--- src/rtl/radar_serial_tx.sv ---
// Buffers NUM_CH-word entries in a FIFO and shifts them out MSB-first with word/frame markers and gaps.
// Strobe-to-first-bit latency is 3 clk; no backpressure, so an entry arriving at a full FIFO is dropped and flagged.
module radar_serial_tx #(
  parameter int DATA_W     = 12,
  parameter int NUM_CH     = 2,
  parameter int FIFO_DEPTH = 16,
  parameter int BIT_DIV    = 16,
  parameter int GAP_BITS   = 2
) (
  input  logic                     clk,
  input  logic                     reset_n,
  input  logic                     in_valid,
  input  logic [NUM_CH*DATA_W-1:0] in_data,
  input  logic                     in_frame,
  input  logic                     ovf_clr,
  output logic                     ser_data,
  output logic                     ser_word,
  output logic                     ser_frame,
  output logic                     fifo_full,
  output logic                     overflow,
  output logic                     busy
);
  localparam int TOT_W   = NUM_CH * DATA_W;
  localparam int PTR_W   = $clog2(FIFO_DEPTH);
  localparam int GAP_CYC = GAP_BITS * BIT_DIV;
  localparam int TMR_MAX = (GAP_CYC > BIT_DIV) ? GAP_CYC : BIT_DIV;
  localparam int TMR_W   = $clog2(TMR_MAX + 1);
  localparam int IDX_W   = $clog2(TOT_W + 1);
  localparam int WPOS_W  = $clog2(DATA_W + 1);

  localparam logic [PTR_W:0]    DEPTH_C      = (PTR_W + 1)'(FIFO_DEPTH);
  localparam logic [TMR_W-1:0]  TMR_BIT_LAST = TMR_W'(BIT_DIV - 1);
  localparam logic [TMR_W-1:0]  TMR_GAP_LAST = TMR_W'((GAP_CYC > 0) ? GAP_CYC - 1 : 0);
  localparam logic [IDX_W-1:0]  IDX_LAST     = IDX_W'(TOT_W - 1);
  localparam logic [WPOS_W-1:0] WPOS_LAST    = WPOS_W'(DATA_W - 1);

  localparam logic [1:0] ST_IDLE  = 2'd0;
  localparam logic [1:0] ST_LOAD  = 2'd1;
  localparam logic [1:0] ST_SHIFT = 2'd2;
  localparam logic [1:0] ST_GAP   = 2'd3;

  typedef struct packed {
    logic             frame;
    logic [TOT_W-1:0] bits;
  } entry_t;

  logic rst_meta_q, rst_sync_q;
  entry_t mem_q [FIFO_DEPTH];
  entry_t wr_ent;
  logic   pop, push, drop;

  logic [PTR_W-1:0]  wr_ptr_q, wr_ptr_d, rd_ptr_q, rd_ptr_d;
  logic [PTR_W:0]    count_q, count_d;
  logic [1:0]        state_q, state_d;
  logic [TMR_W-1:0]  tmr_q, tmr_d;
  logic [IDX_W-1:0]  bit_idx_q, bit_idx_d;
  logic [WPOS_W-1:0] wpos_q, wpos_d;
  logic [TOT_W-1:0]  shreg_q, shreg_d;
  logic tag_q, tag_d, ovf_q, ovf_d;
  logic ser_data_q, ser_data_d, ser_word_q, ser_word_d, ser_frame_q, ser_frame_d;

  always_ff @(posedge clk or negedge reset_n) begin
    if (!reset_n) begin
      rst_meta_q <= 1'b0;
      rst_sync_q <= 1'b0;
    end else begin
      rst_meta_q <= 1'b1;
      rst_sync_q <= rst_meta_q;
    end
  end

  // Entries are stored channel-reordered so the shifter only ever looks at its MSB.
  always_comb begin
    wr_ent.frame = in_frame;
    wr_ent.bits  = '0;
    for (int k = 0; k < NUM_CH; k++) begin
      wr_ent.bits[TOT_W-1-k*DATA_W -: DATA_W] = in_data[k*DATA_W +: DATA_W];
    end
    pop      = (state_q == ST_IDLE) && (count_q != '0);
    push     = in_valid && ((count_q != DEPTH_C) || pop);
    drop     = in_valid && !push;
    wr_ptr_d = wr_ptr_q + PTR_W'(push);
    rd_ptr_d = rd_ptr_q + PTR_W'(pop);
    count_d  = count_q + (PTR_W + 1)'(push) - (PTR_W + 1)'(pop);
    ovf_d    = drop | (ovf_q & ~ovf_clr);
  end

  always_ff @(posedge clk) begin
    if (push) mem_q[wr_ptr_q] <= wr_ent;
  end

  always_comb begin
    state_d   = state_q;
    tmr_d     = tmr_q;
    bit_idx_d = bit_idx_q;
    wpos_d    = wpos_q;
    shreg_d   = shreg_q;
    tag_d     = tag_q;
    case (state_q)
      ST_IDLE: begin
        if (pop) begin
          shreg_d = mem_q[rd_ptr_q].bits;
          tag_d   = mem_q[rd_ptr_q].frame;
          state_d = ST_LOAD;
        end
      end
      ST_LOAD: begin
        tmr_d     = '0;
        bit_idx_d = '0;
        wpos_d    = '0;
        state_d   = ST_SHIFT;
      end
      ST_SHIFT: begin
        if (tmr_q == TMR_BIT_LAST) begin
          tmr_d     = '0;
          shreg_d   = shreg_q << 1;
          bit_idx_d = bit_idx_q + IDX_W'(1);
          wpos_d    = (wpos_q == WPOS_LAST) ? '0 : wpos_q + WPOS_W'(1);
          if (bit_idx_q == IDX_LAST) state_d = (GAP_BITS > 0) ? ST_GAP : ST_IDLE;
        end else begin
          tmr_d = tmr_q + TMR_W'(1);
        end
      end
      default: begin
        if (tmr_q == TMR_GAP_LAST) begin
          tmr_d   = '0;
          state_d = ST_IDLE;
        end else begin
          tmr_d = tmr_q + TMR_W'(1);
        end
      end
    endcase
    ser_data_d  = (state_q == ST_SHIFT) && shreg_q[TOT_W-1];
    ser_word_d  = (state_q == ST_SHIFT) && (wpos_q == '0);
    ser_frame_d = (state_q == ST_SHIFT) && tag_q && (bit_idx_q == '0);
  end

  always_ff @(posedge clk or negedge rst_sync_q) begin
    if (!rst_sync_q) begin
      wr_ptr_q    <= '0;
      rd_ptr_q    <= '0;
      count_q     <= '0;
      state_q     <= ST_IDLE;
      tmr_q       <= '0;
      bit_idx_q   <= '0;
      wpos_q      <= '0;
      shreg_q     <= '0;
      tag_q       <= 1'b0;
      ovf_q       <= 1'b0;
      ser_data_q  <= 1'b0;
      ser_word_q  <= 1'b0;
      ser_frame_q <= 1'b0;
    end else begin
      wr_ptr_q    <= wr_ptr_d;
      rd_ptr_q    <= rd_ptr_d;
      count_q     <= count_d;
      state_q     <= state_d;
      tmr_q       <= tmr_d;
      bit_idx_q   <= bit_idx_d;
      wpos_q      <= wpos_d;
      shreg_q     <= shreg_d;
      tag_q       <= tag_d;
      ovf_q       <= ovf_d;
      ser_data_q  <= ser_data_d;
      ser_word_q  <= ser_word_d;
      ser_frame_q <= ser_frame_d;
    end
  end

  assign ser_data  = ser_data_q;
  assign ser_word  = ser_word_q;
  assign ser_frame = ser_frame_q;
  assign fifo_full = (count_q == DEPTH_C);
  assign overflow  = ovf_q;
  assign busy      = (state_q != ST_IDLE) || (count_q != '0);
endmodule

--- config.mk ---
export PLATFORM = ihp-sg13g2
export DESIGN_NAME = radar_serial_tx
export DESIGN_NICKNAME = d
export VERILOG_FILES = /design/src/rtl/radar_serial_tx.sv
export SDC_FILE = /design/constraint.sdc
export NUM_CORES = 1
export LEC_CHECK = 0
export ABC_AREA = 1
export BUFFER_PORTS_ARGS = -buffer_cell sg13g2_buf_2
export CAP_MARGIN = 0
export CORE_MARGIN = 22
export CORE_UTILIZATION = 30
export CTS_CLUSTER_DIAMETER = 50
export DETAILED_ROUTE_END_ITERATION = 8
export HOLD_SLACK_MARGIN = 0.06
export PLACE_DENSITY = 0.43
export SYNTH_ARGS = -nofsm -noshare
export SYNTH_HDL_FRONTEND = slang
export SYNTH_SLANG_ARGS = --single-unit
export TNS_END_PERCENT = 10
--- constraint.sdc ---
create_clock -name clk -period 2.1 [get_ports clk]
set_clock_uncertainty 0.2 [all_clocks]
set_input_delay 0.21 -clock clk [delete_from_list [all_inputs] [get_ports clk]]
set_output_delay 0.21 -clock clk [all_outputs]
set_load 0.005 [all_outputs]
==> impl_metrics.env, run 1 <==
export IMPL_post_route_worst_setup_slack_ps=200
export IMPL_fin_cells=3379
export IMPL_tightest_slew_ps=309
export IMPL_maxSlewViolCount=0
export IMPL_synthMuxAreaShare_pct=0
export IMPL_wl_per_cell_um=28.5
export IMPL_fillers=8904
export IMPL_fin_crit_ps=1900
export IMPL_core_area_mm2=0.139
export IMPL_h_tree_depth=4
export IMPL_critical_path_arrival_ps=1910
export IMPL_gr_total_overflow=0
export IMPL_yosysTopAreaCell="dfrbpq_1"
export IMPL_area_growth_pct=23.2
export IMPL_port_buffers=34
export IMPL_drv_cap=0
export IMPL_p_leak_nw=5730
export IMPL_core_rowCount=98
export IMPL_routed_wl_um=96400
export IMPL_remaining_drc_errors=0
export IMPL_multi_input_area_mm2=0.0147
export IMPL_fin_hold_ws_ps=84.5
export IMPL_endpoint_kind="flip-flop"
export IMPL_metal3_length_um=46000
export IMPL_netlist_area_mm2=0.0421
export IMPL_grt_pass1_wl_um=144000
export IMPL_fin_crit_sh_pct=90.5
export IMPL_place_congestion=0.473
export IMPL_drv_fanout=1
export IMPL_dpl_hpwl_um=72300
export IMPL_n_tap_cell=0
export IMPL_grt_usage_pct=7.13
export IMPL_yosys_top_cells_area="dfrbpq_1, o21ai_1, nand2_1"
export IMPL_ys_warn_count=1
export IMPL_numCtsBuffers=110
export IMPL_synth_cells=2562
export IMPL_yosysTopAreaCellShare_pct=53.7
export IMPL_cts_clk_slew_worst_paths_ps=20
export IMPL_initial_core_util_pct=30.3
export IMPL_design_area_mm2=0.0518
export IMPL_cts_tree="built"
export IMPL_hold_viol=0
export IMPL_die_y_um=419
export IMPL_die_area_mm2=0.175
export IMPL_firstDrtPassIters=4
export IMPL_synth_seq_area_share_pct=53.7
export IMPL_violations="max-fanout violations"
export IMPL_ioPinCount=35
export IMPL_critPathLaunchType="flip-flop"
export IMPL_ys_types=30
export IMPL_syn_avg_cell_area_um2=16.4
export IMPL_antenna_cells=0
export IMPL_drive_gt1_share_pct=13.6
export IMPL_power_density_mw_per_mm2=680
export IMPL_synth_compound_area_share_pct=17.0
export IMPL_clockBufferDepth=3
export IMPL_regArea_mm2=0.0226
export IMPL_cts_sinks=461
export IMPL_wl_metal2_um=49200
export IMPL_drt_iter0_drc=629
export IMPL_relSlewSlack_pct=87.7
export IMPL_hold_class="flip-flop to flip-flop"
export IMPL_cp_required_ps=2110
export IMPL_dieWidth_um=419
export IMPL_setup_tns_ps=0
export IMPL_cp_max_fo=8
export IMPL_setup_violations=0
export IMPL_antenna_left=0
export IMPL_critPathKind="flip-flop to flip-flop"
export IMPL_vias_per_cell=5.56
export IMPL_synth_comb_area_leader="simple AND/OR/NAND/NOR gates"
export IMPL_power_mw=35.2
export IMPL_status="complete, but fails checks"
export IMPL_grt_max_degree=17
export IMPL_antenna_found_initial=0
export IMPL_ys_seq_elements=461
export IMPL_ir_drop_mv=19.6
export IMPL_root_buffer="buf_16"
export IMPL_synthSimpleGateAreaFrac_pct=17.5
export IMPL_metal4WireLength_um=1200
export IMPL_fin_nets=3333
export IMPL_synth_xor_area_share_pct=0.414
export IMPL_grt_setup_unrepaired="no"
export IMPL_utilization_pct=37.4
export IMPL_first_global_vias=19500
export IMPL_fmax_mhz=526
export IMPL_pre_cts_ws_ps=64.7
export IMPL_num_vias=18800
export IMPL_placed_area_mm2=0.0450
export IMPL_placedCellCount=3161
export IMPL_clock_latency_ps=350
## cells in the final DEF (no fill, tap or decap), types with 4 or more instances in the layout
master | netlist | layout
nor2b_1 | 5 | 5
a21o_1 | 9 | 9
inv_1 | 171 | 187
inv_2 | 23 | 42
buf_1 | 75 | 288
nor3_1 | 8 | 8
a21oi_1 | 157 | 157
buf_16 | 24 | 122
inv_4 | 2 | 14
nand2_1 | 398 | 398
dlygate4sd3_1 | 0 | 29
a22oi_1 | 6 | 6
buf_4 | 45 | 21
xnor2_1 | 9 | 9
buf_8 | 42 | 34
nor2_1 | 65 | 64
buf_2 | 46 | 108
nand3_1 | 193 | 193
nor2_2 | 3 | 4
nand2b_1 | 84 | 84
tiehi | 1 | 401
nand2_2 | 111 | 111
o21ai_1 | 609 | 609
dfrbpq_1 | 461 | 461
## kinds of logic after synthesis
logic type | after synthesis
other cells | 1
compound gates | 782
flops | 461
xor+xnor | 12
buf+inv | 428
simple gates | 878
## power by group
part           internal, mW  switching, mW
combinational          1.99           2.45
clock                  9.12           3.68
sequential             16.7           1.30
## metal layers
layer   GRT usage [%]  vias up  part of all wire, %
Metal5              0        -                    0
Metal3           12.5      200                   48
Metal2           16.3     8576                   51
Metal1              -     9998                    -
Metal4         0.0119        0                  1.2
## repair_timing
action,in CTS,in global routing
hold buffers,29,0
endpoints found under the setup margin,0,53
setup buffers,0,2
resized for setup,0,11
endpoints found under the hold margin,166,0
## flip-flops by register name (all words and copies together), names as in the netlist
register    flops
mem_q         400
shreg_q        24
tmr_q           6
bit_idx_q       5
count_q         5
rd_ptr_q        4
wpos_q          4
wr_ptr_q        4
state_q         2
overflow        1
rst_meta_q      1
rst_sync_q      1
ser_data        1
ser_frame       1
ser_word        1
tag_q           1
## synthesized netlist by cell type
cell type and n:
inv_1 171, nand2_2 111, nor2b_1 5, buf_4 45, o21ai_1 609, a21oi_1 157, dfrbpq_1 461, inv_2 23
tiehi 1, nand4_1 2, buf_1 75, xor2_1 3, nand3_1 193, buf_8 42, nor2b_2 3, a22oi_1 6
nand2_1 398, nand3b_1 3, nor2_2 3, a221oi_1 1, buf_2 46, a21o_1 9, nand2b_1 84, buf_16 24
xnor2_1 9, nor3_1 8, nor4_1 2, inv_4 2, nor2_1 65, and2_2 1
## path summary, 6_finish.rpt
path / start / end / slack (ps) / cells after the start
setup / recovery: state_q[1]$_DFFE_PN0P_ / mem_q[3][20]$_DFFE_PP_ / 200 / 10
hold / removal: mem_q[6][14]$_DFFE_PP_ / mem_q[6][14]$_DFFE_PP_ / 80 / 2
setup reg to reg: state_q[1]$_DFFE_PN0P_ / mem_q[3][20]$_DFFE_PP_ / 200 / 10
hold reg to reg: mem_q[6][14]$_DFFE_PP_ / mem_q[6][14]$_DFFE_PP_ / 80 / 2
max in group asynchronous: rst_sync_q$_DFF_PN0_ / shreg_q[21]$_DFFE_PN0P_ / 770 / 2
min in group asynchronous: reset_n / rst_meta_q$_DFF_PN0_ / 200 / 2
## critical path: stages (launching register included)
cell and delay [ps]:
dfrbpq_1 250, inv_4 60, nand2_2 100, nand2_2 70, nand2_2 140, nor2b_2 160, and2_2 200, nand2_2 90
buf_2 170, buf_1 200, o21ai_1 120
## layout make-up
type	instances	share of cell area, %
sequential	461	43.6
multi-input combinational	1672	28.3
tie	401	5.61
clock inverter	47	0.686
timing repair buffer	462	8.19
inverter	196	2.16
clock buffer	140	11.5
Power figures use the tool's default switching activity.
==> run 2, diff against run 1 <==
--- a/config.mk
+++ b/config.mk
@@ -9,3 +9,2 @@
 export BUFFER_PORTS_ARGS = -buffer_cell sg13g2_buf_2
-export CAP_MARGIN = 0
 export CORE_MARGIN = 22
@@ -14,3 +13,3 @@
 export DETAILED_ROUTE_END_ITERATION = 8
-export HOLD_SLACK_MARGIN = 0.06
+export HOLD_SLACK_MARGIN = 0.15
 export PLACE_DENSITY = 0.43
--- a/constraint.sdc
+++ b/constraint.sdc
@@ -4,2 +4,2 @@
 set_output_delay 0.21 -clock clk [all_outputs]
-set_load 0.005 [all_outputs]
+set_load 0.1 [all_outputs]
==> impl_metrics.env, run 2 (same netlist as run 1, synthesis figures left out) <==
export IMPL_cts_sinks=461
export IMPL_fin_crit_ps=1960
export IMPL_placed_area_mm2=0.0450
export IMPL_port_buffers=34
export IMPL_internal_power_mw=31.3
export IMPL_firstDrtPassIters=5
export IMPL_p_sw_mw=7.92
export IMPL_critical_path_arrival_ps=1990
export IMPL_top_register="mem_q"
export IMPL_sequentialPowerShare_pct=45.3
export IMPL_vias_per_cell=5.37
export IMPL_ioPinCount=35
export IMPL_cts_tree="built"
export IMPL_die_area_mm2=0.175
export IMPL_top_regs="mem_q (400), shreg_q (24), tmr_q (6)"
export IMPL_clockPowerShare_pct=32.8
export IMPL_power_mw=39.2
export IMPL_ff2ff_setup_slack_ps=140
export IMPL_numCtsBuffers=110
export IMPL_setup_violations=0
export IMPL_routed_wl_um=103000
export IMPL_maxSlewViolCount=0
export IMPL_hold_viol=0
export IMPL_largest_reg_flops=400
export IMPL_setup_tns_ps=0
export IMPL_fin_crit_sh_pct=93.1
export IMPL_antenna_found_initial=0
export IMPL_pwr_share_comb_pct=22.0
export IMPL_clockBufferDepth=3
export IMPL_grt_max_degree=17
export IMPL_status="complete, but fails checks"
export IMPL_core_rowCount=98
export IMPL_post_route_worst_setup_slack_ps=145
export IMPL_grt_pass1_wl_um=155000
export IMPL_pre_cts_ws_ps=64.7
export IMPL_layout_common_cells="o21ai_1, dlygate4sd3_1, dfrbpq_1, tiehi, nand2_1"
export IMPL_grt_setup_unrepaired="no"
export IMPL_h_tree_depth=4
export IMPL_core_area_mm2=0.139
export IMPL_critPathKind="flip-flop to flip-flop"
export IMPL_cp_required_ps=2130
export IMPL_grt_usage_pct=7.59
export IMPL_violations="max-fanout violations"
export IMPL_cts_clk_slew_worst_paths_ps=20
export IMPL_die_y_um=419
export IMPL_p_leak_nw=5400
export IMPL_wl_per_cell_um=26.8
export IMPL_remaining_drc_errors=0
export IMPL_swShare_pct=20.2
export IMPL_critPathLaunchType="flip-flop"
export IMPL_power_density_mw_per_mm2=663
export IMPL_dieWidth_um=419
export IMPL_dpl_hpwl_um=72300
export IMPL_relSlewSlack_pct=87.6
export IMPL_antenna_cells=0
export IMPL_drt_iter0_drc=694
export IMPL_drv_fanout=1
export IMPL_initial_core_util_pct=30.3
export IMPL_drive_gt1_share_pct=11.9
export IMPL_mostFrequentLayoutCell="o21ai_1"
export IMPL_endpoint_kind="flip-flop"
export IMPL_drv_cap=0
export IMPL_n_tap_cell=0
export IMPL_fin_nets=3781
export IMPL_place_congestion=0.473
export IMPL_num_vias=20500
export IMPL_antenna_left=0
export IMPL_fmax_mhz=511
export IMPL_tightest_slew_ps=311
export IMPL_hold_class="flip-flop to flip-flop"
export IMPL_first_global_vias=21600
export IMPL_clock_latency_ps=350
export IMPL_ir_drop_mv=19.3
export IMPL_area_growth_pct=40.4
export IMPL_root_buffer="buf_16"
export IMPL_cp_max_fo=8
export IMPL_design_area_mm2=0.0591
export IMPL_gr_total_overflow=0
==> run 2: cell types whose count changed in the layout (fill, tap and decap cells not counted) <==
| cell | delta |
|---|---|
| buf_4 | -3 |
| buf_2 | -5 |
| dfrbpq_2 | +1 |
| dlygate4sd3_1 | +443 |
| buf_8 | +1 |
| buf_1 | +12 |
| dfrbpq_1 | -1 |
==> run 2: path summary, 6_finish.rpt <==
check | start | endpoint | cells past startpoint
max | state_q[0]$_DFFE_PN0P_ | mem_q[2][23]$_DFFE_PP_ | 11
min | mem_q[8][14]$_DFFE_PP_ | mem_q[8][14]$_DFFE_PP_ | 2
max reg2reg | state_q[0]$_DFFE_PN0P_ | mem_q[2][23]$_DFFE_PP_ | 11
min reg2reg | mem_q[8][14]$_DFFE_PP_ | mem_q[8][14]$_DFFE_PP_ | 2
max in group asynchronous | rst_sync_q$_DFF_PN0_ | shreg_q[21]$_DFFE_PN0P_ | 2
min in group asynchronous | rst_sync_q$_DFF_PN0_ | rd_ptr_q[2]$_DFF_PN0_ | 0
==> run 2: area by class of cell <==
cell class	count	area (um2)
sequential	461	22600
tie	401	2910
clock buffer	140	5940
inverter	196	1120
multi-input combinational	1672	14700
fill	8606	79600
timing repair buffer	910	11500
clock inverter	47	356
==> run 2: worst max-delay path: stages (launching register included) <==
cell           delay (ps)
dfrbpq_1              190
inv_1                  80
nand2_2               110
nand2_2                70
nand2_2               120
nor2_1                 80
buf_2                 130
nand3_1               150
buf_8                 140
buf_1                 100
o21ai_1                80
dlygate4sd3_1         380
==> run 2: per-stage QoR <==
stage | instances | hold slack, ps | util [%]
2_1_floorplan | 2962 | -16.4 | -
3_3_place_gp | 3158 | -13.4 | 32.5
3_5_place_dp | 3161 | -11.5 | 32.5
4_1_cts | 3820 | 150 | 42.6
5_1_grt | 3827 | 151 | 42.6
6_report | 3827 | 140 | 42.6
==> run 2: power groups by stage <==
stage               sequential, mW  combinational [mW]  clock (mW)
floorplan                     17.6                3.93           0
global placement              18.1                4.31           0
detailed placement            18.1                4.39           0
CTS                           17.7                8.57        12.9
global route                  18.0                9.44        13.3
finish                        17.7                8.60        12.8
==> run 2: layer usage <==
metal   share of wire [%]  wire (um)  track usage [%]
Metal2                 52      53100             17.6
Metal3                 47      48300             13.2
Metal4                1.1       1100           0.0167
Metal5            0.00098          1                0
==> run 2: timing repair <==
action,4_1_cts,5_1_grt
resized for setup,0,4
setup buffers,0,7
hold buffers,472,0
endpoints found under the setup margin,0,61
endpoints found under the hold margin,450,0
==> run 3, diff against run 2 <==
- CELL_PAD_IN_SITES_DETAIL_PLACEMENT: unset -> 1
- CELL_PAD_IN_SITES_GLOBAL_PLACEMENT: unset -> 1
- GPL_TIMING_DRIVEN: unset -> 0
- PLACE_DENSITY: 0.43 -> 0.51
==> impl_metrics.env, run 3 (same netlist as run 1, synthesis figures left out) <==
export IMPL_status="complete, but fails checks"
export IMPL_violations="max-fanout violations"
export IMPL_hold_class="flip-flop to flip-flop"
export IMPL_wl_per_cell_um=41.7
export IMPL_grt_usage_pct=11.8
export IMPL_fin_crit_sh_pct=97.6
export IMPL_area_growth_pct=48.6
export IMPL_die_area_mm2=0.175
export IMPL_timing_rr_end="shreg_q[10]$_DFFE_PN0P_"
export IMPL_largest_reg_flops=400
export IMPL_ff2ff_setup_slack_ps=50
export IMPL_fin_nets=3823
export IMPL_core_rowCount=98
export IMPL_num_vias=22700
export IMPL_whs_path_depth=2
export IMPL_setup_tns_ps=0
export IMPL_post_route_worst_setup_slack_ps=50.9
export IMPL_drv_fanout=1
export IMPL_grt_pass1_wl_um=220000
export IMPL_port_buffers=34
export IMPL_cts_tree="built"
export IMPL_remaining_drc_errors=0
export IMPL_crit_path_max_incr_delay_ps=380
export IMPL_maxSlewViolCount=0
export IMPL_grt_setup_unrepaired="yes"
export IMPL_placedCellCount=3203
export IMPL_power_density_mw_per_mm2=665
export IMPL_drive_gt1_share_pct=17.0
export IMPL_n_tap_cell=0
export IMPL_setup_violations=0
export IMPL_critPathLaunchType="flip-flop"
export IMPL_antenna_cells=0
export IMPL_place_congestion=0.471
export IMPL_endpoint_kind="flip-flop"
export IMPL_top_register="mem_q"
export IMPL_layout_common_cells="o21ai_1, dlygate4sd3_1, dfrbpq_1, tiehi, nand2_1"
export IMPL_drt_iter0_drc=1362
export IMPL_initial_core_util_pct=30.3
export IMPL_antenna_found_initial=1
export IMPL_drv_cap=0
export IMPL_min_to="mem_q[7][7]$_DFFE_PP_"
export IMPL_fmax_mhz=488
export IMPL_grt_max_degree=17
export IMPL_mostFrequentLayoutCell="o21ai_1"
export IMPL_h_tree_depth=4
export IMPL_ioPinCount=35
export IMPL_cts_sinks=461
export IMPL_cp_required_ps=2120
export IMPL_pre_cts_ws_ps=-757
export IMPL_clockBufferDepth=3
export IMPL_top_regs="mem_q (400), shreg_q (24), tmr_q (6)"
export IMPL_tightest_slew_ps=421
export IMPL_vias_per_cell=5.85
export IMPL_critical_path_arrival_ps=2070
export IMPL_core_area_mm2=0.139
export IMPL_critPathKind="flip-flop to flip-flop"
export IMPL_antenna_left=0
export IMPL_numCtsBuffers=121
export IMPL_worstPathCellList="buf_1 -> buf_2 -> buf_1 -> buf_1 -> o21ai_1 -> o21ai_1 -> nand3_1 -> nand3_1 -> nand2_1 -> o21ai_1"
export IMPL_fin_crit_ps=2050
export IMPL_firstDrtPassIters=5
export IMPL_dpl_hpwl_um=124000
export IMPL_fin_cells=3880
export IMPL_crit_slowest_cell="buf_1"
export IMPL_relSlewSlack_pct=83.2
export IMPL_utilization_pct=45.1
export IMPL_p_leak_nw=4970
export IMPL_dieWidth_um=419
export IMPL_rr_worst_depth=10
export IMPL_routed_wl_um=162000
export IMPL_power_mw=41.6
export IMPL_clock_latency_ps=360
export IMPL_hold_viol=0
export IMPL_die_y_um=419
export IMPL_gr_total_overflow=0
export IMPL_cts_clk_slew_worst_paths_ps=20
export IMPL_r2r_start="rd_ptr_q[0]$_DFF_PN0_"
export IMPL_cp_max_fo=8
export IMPL_root_buffer="buf_16"
export IMPL_ir_drop_mv=21.7
export IMPL_first_global_vias=23400
export IMPL_fillers=9374
export IMPL_worstHoldStart="mem_q[7][7]$_DFFE_PP_"
-- run 3: cell types whose count changed in the layout (fill, tap and decap cells not counted), sizes merged --
cell         before  now
dlygate4sd2       0    1
inv             243  255
buf             578  628
dlygate4sd3     472  462
-- run 3: how the worst max path moves through the flow --
| stage | to | slack, ps | startpoint | depth (start not counted) |
|---|---|---|---|---|
| CTS | shreg_q[12]$_DFFE_PN0P_ | -20 | rd_ptr_q[2]$_DFF_PN0_ | 14 |
| finish | shreg_q[10]$_DFFE_PN0P_ | 50 | rd_ptr_q[0]$_DFF_PN0_ | 10 |
| floorplan | mem_q[7][0]$_DFFE_PP_ | 250 | count_q[2]$_DFF_PN0_ | 15 |
| global route | shreg_q[16]$_DFFE_PN0P_ | -50 | rd_ptr_q[2]$_DFF_PN0_ | 12 |
| global placement | shreg_q[23]$_DFFE_PN0P_ | -330 | rd_ptr_q[1]$_DFF_PN0_ | 8 |
| detailed placement | shreg_q[12]$_DFFE_PN0P_ | -760 | rd_ptr_q[2]$_DFF_PN0_ | 14 |
-- run 3: worst max-delay path: cells and delay by family, from the launching register on --
kind / cells / cell delay, ps
buf+inv: 4 / 830
simple gates: 3 / 360
compound gates: 3 / 300
flops: 1 / 210
-- run 3: power by group --
group | total (mW) | switching, mW | internal, mW
clock | 14.1 | 4.08 | 9.97
sequential | 17.7 | 1.01 | 16.7
combinational | 9.81 | 3.88 | 5.93
-- run 3: area by class of cell --
class / instances / area (um2) / area share [%]
Multi-Input combinational cell: 1672 / 14700 / 23.5
Clock buffer: 150 / 6480 / 10.4
Clock inverter: 59 / 455 / 0.728
Sequential cell: 461 / 22600 / 36.1
Timing Repair Buffer: 710 / 10400 / 16.6
Tie cell: 401 / 2910 / 4.65
Inverter: 196 / 1130 / 1.81
Buffer: 231 / 3930 / 6.29
-- run 3: layer usage --
layer | vias to the layer above | global-route usage (%) | routed length, um
Metal5 | - | 0 | 153
Metal4 | 22 | 1.25 | 9020
Metal3 | 734 | 19.5 | 73500
Metal2 | 10900 | 27.4 | 79200
Metal1 | 11000 | - | -
-- run 3: through the flow --
| step | instance area [um2] | hold slack [ps] |
|---|---|---|
| 2_1_floorplan | 45000 | -16.4 |
| 3_3_place_gp | 45300 | -13.1 |
| 3_5_place_dp | 46800 | -15.2 |
| 4_1_cts | 62000 | 112 |
| 5_1_grt | 62500 | 162 |
| 6_report | 62500 | 143 |
-- run 3: timing repair --
action / CTS / global route
hold buffers: 462 / 1
setup buffers: 5 / 1
resized for setup: 161 / 97
cloned: 0 / 0
pin swaps: 23 / 31
setup endpoints to repair: 194 / 248
endpoints found under the hold margin: 445 / 1
